### src/rtl/assert_seq_gen.sv
// assert_seq_gen: emits a->b->c->d bursts (reps x, gap idle cycles apart).
// Ports: clock, reset(async hi), start, gap, reps, [inj_en, inj_step with
// ASSERT_SEQ_ERR_INJ_EN], a..d pattern, e end marker, busy, done, iter_cnt.
module assert_seq_gen #(
  parameter int GAP_W = 4,
  parameter int REP_W = 8
) (
  input  logic             clock,
  input  logic             reset,
  input  logic             start,
`ifdef ASSERT_SEQ_ERR_INJ_EN
  input  logic             inj_en,
  input  logic [1:0]       inj_step,
`endif
  input  logic [GAP_W-1:0] gap,
  input  logic [REP_W-1:0] reps,
  output logic             a,
  output logic             b,
  output logic             c,
  output logic             d,
  output logic             e,
  output logic             busy,
  output logic             done,
  output logic [REP_W-1:0] iter_cnt
);

  typedef enum logic [2:0] {
    IDLE, S_A, S_B, S_C, S_D, GAP, DONE
  } state_t;

  state_t           state, nstate;
  logic [GAP_W-1:0] gap_q, ngap;
  logic [REP_W-1:0] reps_q, nreps;
  logic [GAP_W-1:0] gcnt, ngcnt;
  logic [REP_W-1:0] niter;
  // last: the iteration in flight is the final one of the burst
  logic             last, nlast;
  logic [3:0]       mask;

`ifdef ASSERT_SEQ_ERR_INJ_EN
  logic       inj_en_q, n_inj_en;
  logic [1:0] inj_step_q, n_inj_step;
`endif

  always_comb begin
    nstate = state;
    ngap   = gap_q;
    nreps  = reps_q;
    ngcnt  = gcnt;
    nlast  = last;
    niter  = iter_cnt;
`ifdef ASSERT_SEQ_ERR_INJ_EN
    n_inj_en   = inj_en_q;
    n_inj_step = inj_step_q;
`endif
    unique case (state)
      IDLE: begin
        if (start) begin
          niter = '0;
          if (reps != '0) begin
            nstate = S_A;
            ngap   = gap;
            nreps  = reps;
            nlast  = (reps == REP_W'(1));
`ifdef ASSERT_SEQ_ERR_INJ_EN
            n_inj_en   = inj_en;
            n_inj_step = inj_step;
`endif
          end else begin
            nstate = DONE;
          end
        end
      end
      S_A: nstate = S_B;
      S_B: nstate = S_C;
      S_C: nstate = S_D;
      S_D: begin
        niter = iter_cnt + REP_W'(1);
        if (last) begin
          nstate = DONE;
        end else begin
          // next iteration is final when two more completions reach reps
          nlast = ({1'b0, iter_cnt} + (REP_W+1)'(2))
                  == {1'b0, reps_q};
          ngcnt = gap_q;
          nstate = (gap_q == '0) ? S_A : GAP;
        end
      end
      GAP: begin
        if (gcnt <= GAP_W'(1)) nstate = S_A;
        else ngcnt = gcnt - GAP_W'(1);
      end
      DONE: nstate = IDLE;
      default: nstate = IDLE;
    endcase
  end

  always_comb begin
    mask = '0;
`ifdef ASSERT_SEQ_ERR_INJ_EN
    if (n_inj_en && nlast) mask = 4'b0001 << n_inj_step;
`endif
  end

  always_ff @(posedge clock or posedge reset) begin
    if (reset) begin
      state    <= IDLE;
      gap_q    <= '0;
      reps_q   <= '0;
      gcnt     <= '0;
      last     <= 1'b0;
      iter_cnt <= '0;
      a        <= 1'b0;
      b        <= 1'b0;
      c        <= 1'b0;
      d        <= 1'b0;
      e        <= 1'b0;
      busy     <= 1'b0;
      done     <= 1'b0;
    end else begin
      state    <= nstate;
      gap_q    <= ngap;
      reps_q   <= nreps;
      gcnt     <= ngcnt;
      last     <= nlast;
      iter_cnt <= niter;
      // outputs decode the state being entered, so they are registered
      a    <= (nstate == S_A) && !mask[0];
      b    <= (nstate == S_B) && !mask[1];
      c    <= (nstate == S_C) && !mask[2];
      d    <= (nstate == S_D) && !mask[3];
      e    <= (nstate == S_D) && nlast;
      busy <= nstate inside {S_A, S_B, S_C, S_D, GAP};
      done <= (nstate == DONE);
    end
  end

`ifdef ASSERT_SEQ_ERR_INJ_EN
  always_ff @(posedge clock or posedge reset) begin
    if (reset) begin
      inj_en_q   <= 1'b0;
      inj_step_q <= 2'd0;
    end else begin
      inj_en_q   <= n_inj_en;
      inj_step_q <= n_inj_step;
    end
  end
`endif

endmodule

### config.mk
export PLATFORM = ihp-sg13g2
export DESIGN_NAME = assert_seq_gen
export DESIGN_NICKNAME = d
export VERILOG_FILES = /design/src/rtl/assert_seq_gen.sv
export SDC_FILE = /design/constraint.sdc
export NUM_CORES = 1
export LEC_CHECK = 0
export BUFFER_PORTS_ARGS = -buffer_cell sg13g2_buf_2
export CORE_UTILIZATION = 51
export DETAILED_ROUTE_END_ITERATION = 7
export PLACE_DENSITY = 0.72
export SLEW_MARGIN = 5
export SYNTH_ARGS = -nofsm -noshare
export SYNTH_HDL_FRONTEND = slang
export SYNTH_SLANG_ARGS = --single-unit
### constraint.sdc
create_clock -name clock -period 1.4 [get_ports clock]
set_clock_uncertainty 0.2 [all_clocks]
set_input_delay 0.35 -clock clock [delete_from_list [all_inputs] [get_ports clock]]
set_output_delay 0.35 -clock clock [all_outputs]
set_load 0.005 [all_outputs]
== Word-level counts from Yosys, hierarchy flattened ==
Index checks and enable logic that the tools add are counted.

* Output and inout port bits: 15
* Register bits after elaboration: 35
* Word-level logic and storage cells: 58

* Eq/ne operators: 16
* Reductions and logical operators: 10
* $add $sub $neg: 3
* Muxes and demuxes: 15
* $lt $le $gt $ge: 1

{| class="wikitable"
|+ Operators with widths
! cell !! count
|-
| 3-bit case mux with 6 select lines || 1
|-
| 8-bit case mux with 2 select lines || 1
|-
| 3-bit equality test (second input constant) || 5
|-
| 3-bit two-way mux || 5
|-
| 3-bit by 2-bit equality test with 1-bit output (second input constant) || 4
|-
| 8-bit by 2-bit adder with 9-bit output (second input constant) || 1
|-
| 9-bit by 8-bit equality test with 1-bit output || 1
|-
| 8-bit by 1-bit adder with 8-bit output (second input constant) || 1
|-
| 8-bit by 1-bit equality test with 1-bit output (second input constant) || 1
|-
| 4-bit two-way mux || 2
|-
| 8-bit two-way mux || 1
|-
| 4-bit case mux with 2 select lines || 1
|-
| 8-bit nonzero test || 1
|-
| 3-bit by 1-bit equality test with 1-bit output (second input constant) || 2
|-
| 2-bit inequality test (second input constant) || 3
|-
| 3-bit AND reduction || 2
|-
| 5-bit nonzero test || 1
|-
| 4-bit by 1-bit less-or-equal comparator with 1-bit output (second input constant) || 1
|-
| 4-bit logical NOT || 1
|-
| 2-bit nonzero test || 2
|-
| 4-bit by 1-bit subtractor with 4-bit output (second input constant) || 1
|-
| 3-bit logical NOT || 1
|-
| 1-bit two-way mux || 3
|-
| 1-bit case mux with 2 select lines || 1
|-
| other kinds (2) || 2
|}

== Depth between registers and ports, before layout ==
* Depth in word-level cells: 6
* Depth in mapped cells: 7
* Depth with buffers taken out: 5

== Least setup slack after synthesis ==
Ideal clock, no wire load.

* Path type: input to register
* Start point: input port reps[3]
* End point: register reps_q[6]
* Arrival: 1.051 ns
* Slack: 0.027 ns
* Required time: 1.078 ns
* Stages on the path: 5
* Cell sequence: or4_1 nor3_2 nand2b_2 buf_8 mux2_1

* Word-level cells in the longest chain between the ends: 2

{| class="wikitable"
|+ RTL lines
! what !! line !! text
|-
| start, declared || 16 || <nowiki>input logic [REP_W-1:0] reps,</nowiki>
|-
| 8-bit nonzero test || 60 || <nowiki>if (reps != '0) begin</nowiki>
|-
| 3-bit AND reduction (no source line) || n/a ||
|-
| end signal, assigned || 123 || <nowiki>reps_q <= nreps;</nowiki>
|-
| end, declared || 33 || <nowiki>logic [REP_W-1:0] reps_q, nreps;</nowiki>
|}

Every way passes these cells.
A chain may end at the register's enable or synchronous reset.

== Final worst setup path ==
* Start point: register iter_cnt[4]
* End point: register last

* Word-level cells in the longest chain between the ends: 4

{| class="wikitable"
|+ RTL lines
! what !! line !! text
|-
| start, declared || 24 || <nowiki>output logic [REP_W-1:0] iter_cnt</nowiki>
|-
| start signal, assigned || 126 || <nowiki>iter_cnt <= niter;</nowiki>
|-
| 8-bit by 2-bit adder with 9-bit output || 83 || <nowiki>nlast = ({1'b0, iter_cnt} + (REP_W+1)'(2))</nowiki>
|-
| 9-bit by 8-bit equality test with 1-bit output || 84 || <nowiki>== {1'b0, reps_q};</nowiki>
|-
| 1-bit two-way mux || 79 || <nowiki>if (last) begin</nowiki>
|-
| 1-bit case mux with 2 select lines || 56 || <nowiki>unique case (state)</nowiki>
|-
| net nlast || 37 || <nowiki>logic last, nlast;</nowiki>
|-
| end signal, assigned || 125 || <nowiki>last <= nlast;</nowiki>
|-
| end, declared || 37 ||
|}

The timed path passes the listed nets, and every way through them passes these cells.

==> impl_metrics.json <==
{
  "cpPeakStageDelay_ns": 0.24,
  "port_buffers": 29,
  "slew_headroom": 0.900,
  "slowest_stage": "dfrbpq_1",
  "drv_fanout": 0,
  "ios": 30,
  "final_cell_mix": "dfrbpq_1 (32), buf_2 (32), inv_1 (23)",
  "dieArea_um2": 13400,
  "p_leak_uw": 0.177,
  "wl_per_cell_um": 22.9,
  "outcome": "complete, no violations",
  "firstDrtPassIters": 4,
  "multi_input_area_um2": 1410,
  "core_area_um2": 6400,
  "rsz0062_at_grt": "false",
  "final_cells": 245,
  "power_density_nw_per_um2": 916,
  "cp-end-kind": "flop",
  "insertion_delay_ns": 0.22,
  "crit_family": "simple AND/OR/NAND/NOR gates",
  "cts_root_buffer": "buf_4",
  "min_path_type": "reg -> reg",
  "dp.cells": 231,
  "clock.fmax_ghz": 0.775,
  "cts_sinks": 35,
  "crit_arrival_ns": 1.18,
  "ant_nets": 0,
  "die_w_um": 116,
  "syn_nets": 196,
  "grt_usage": 0.0614,
  "finalSetupViolCount": 0,
  "worst_pin_slew_ns": 0.251,
  "clkTransAtPathRegs_ns": 0.04,
  "route.detailed.drc": 0,
  "synth_seq_cells": 35,
  "wl_um": 5600,
  "period_minus_slack_ns": 1.29,
  "crit_type": "reg -> reg",
  "hold_violations": 0,
  "clockBufferDepth": 2,
  "cp-start-kind": "flop",
  "n_tap_cell": 0,
  "diodes": 0,
  "tritoncts": "built",
  "synth-warning-count": 1,
  "die_h_um": 116,
  "synth.top_cells.by_area": "dfrbpq_1 (51%), mux2_1 (7.1%), o21ai_1 (3.3%), xor2_1 (3.0%), inv_1 (2.9%)",
  "cap_violations": 0,
  "crit_path_cell_trace": "nand4_1 -> nor4_1 -> or4_1 -> a22oi_1 -> o21ai_1",
  "synth_top_area_share": 0.513,
  "regArea_um2": 1720,
  "grt_pass1_wl_um": 9220,
  "layout-drive-gt1-share": 0.237,
  "nFillCells": 334,
  "drt_iter0_drc": 65,
  "cp_max_fo": 5,
  "grt_pass1_vias": 1544,
  "ys_seq_area_frac": 0.513,
  "synth_top_area_cell": "dfrbpq_1",
  "ir_drop_uv": 12500,
  "finalCoreUtilization": 0.615,
  "syn_area_um2": 3340,
  "drt-vias-per-instance": 6.02,
  "htree_levels": 3,
  "place.gp.congestion": 0.493,
  "syn_avg_cell_area_um2": 18.5,
  "final_nets": 257,
  "rows": 21,
  "vias": 1474,
  "grt_antenna_before_repair": 0,
  "critPathBufInv": 0,
  "slew_violations": 0,
  "synth_cell_type_count": 33,
  "numCtsBuffers": 9,
  "dp_hpwl_um": 4650,
  "grt.overflow.total": 0,
  "synthToLayoutAreaGrowth_pct": 17.8,
  "worstPathRequired_ns": 1.29,
  "initial_core_util": 0.522,
  "grt_max_degree": 9,
  "synthCells": 181,
  "finalCritPeriodShare": 0.922
}
## worst min-delay path, cell delays in order (launching register included)
cell and delay [ns]:
dfrbpq_1 0.19, a21oi_1 0.07, inv_1 0.03
## Yosys cell counts
cell type	count
nor4_1	5
a22oi_1	9
buf_8	4
dfrbpq_1	35
nor2_1	13
and2_1	2
a221oi_1	1
xnor2_1	5
a21oi_1	3
nand4_1	2
mux2_1	13
or2_1	1
a21oi_2	1
nor4_2	1
nor2b_1	6
or4_1	3
nor3_2	3
nor2_2	1
and3_1	3
and4_1	2
nand2b_2	1
buf_1	1
xor2_1	7
mux2_2	2
nand3_1	9
inv_1	18
nand2b_1	4
o21ai_1	12
nand2_1	5
nor3_1	4
a21o_1	2
buf_4	1
or3_1	2
## metrics by stage
stage / area, um^2 / total power [uW] / setup slack [ns] / setup TNS [ns] / hold WS [ns]
floorplan: 3340 / 2850 / 0.0266 / 0 / 0.0729
global placement: 3770 / 3090 / -0.0409 / -0.271 / 0.0924
detailed placement: 3770 / 3150 / -0.0736 / -0.695 / 0.102
CTS: 3930 / 3620 / 0.0550 / 0 / 0.113
global route: 3940 / 3810 / 0.0182 / 0 / 0.109
finish: 3940 / 3600 / 0.109 / 0 / 0.114
## routing by layer
layer   vias up  track usage  wire length [um]
Metal5        -            0                 0
Metal4        0      0.00105               118
Metal3       23       0.0997              2590
Metal2      663        0.151              2890
Metal1      788            -                 -
## what timing repair did
action,4_1_cts,5_1_grt
setup endpoints to repair,0,1
setup buffers,0,0
gates resized for setup,0,3
hold buffers,0,0
## final cells by class
type,count,share of cell area
Clock buffer,9,0.0332
Clock inverter,5,0.00692
Inverter,18,0.0249
Multi-Input combinational cell,122,0.359
Sequential cell,35,0.437
Timing Repair Buffer,56,0.139
## flip-flops by register name (all words and copies together), names as in the netlist
register / flops
gap_q: 4
c: 1
done: 1
busy: 1
gcnt: 4
reps_q: 8
d: 1
e: 1
state: 3
iter_cnt: 8
a: 1
b: 1
last: 1
## kinds of logic (layout without fill, tap and decap cells)
| family | count (synthesis) | in the layout | synth area share |
|---|---|---|---|
| simple gates | 67 | 67 | 0.202 |
| flops | 35 | 35 | 0.513 |
| compound gates | 28 | 28 | 0.0862 |
| buf+inv | 24 | 88 | 0.0641 |
| xor+xnor | 12 | 12 | 0.0521 |
| mux | 15 | 15 | 0.0825 |
## path summary, 6_finish.rpt
check | startpoint | endpoint | slack (ns) | depth (start not counted)
setup / recovery | iter_cnt[4] | last | 0.11 | 5
hold / removal | reps_q[0] | reps_q[0] | 0.11 | 2
hold reg to reg | reps_q[0] | reps_q[0] | 0.11 | 2
min in group asynchronous | reset | reps_q[2] | 0.26 | 2
setup reg to reg | iter_cnt[4] | last | 0.11 | 5
max in group asynchronous | reset | gcnt[0] | 0.47 | 3
## power breakdown
part | internal, uW | switching [uW]
combinational | 548 | 488
sequential | 1890 | 212
clock | 245 | 216
total | 2690 | 917
Power figures use the tool's default switching activity.
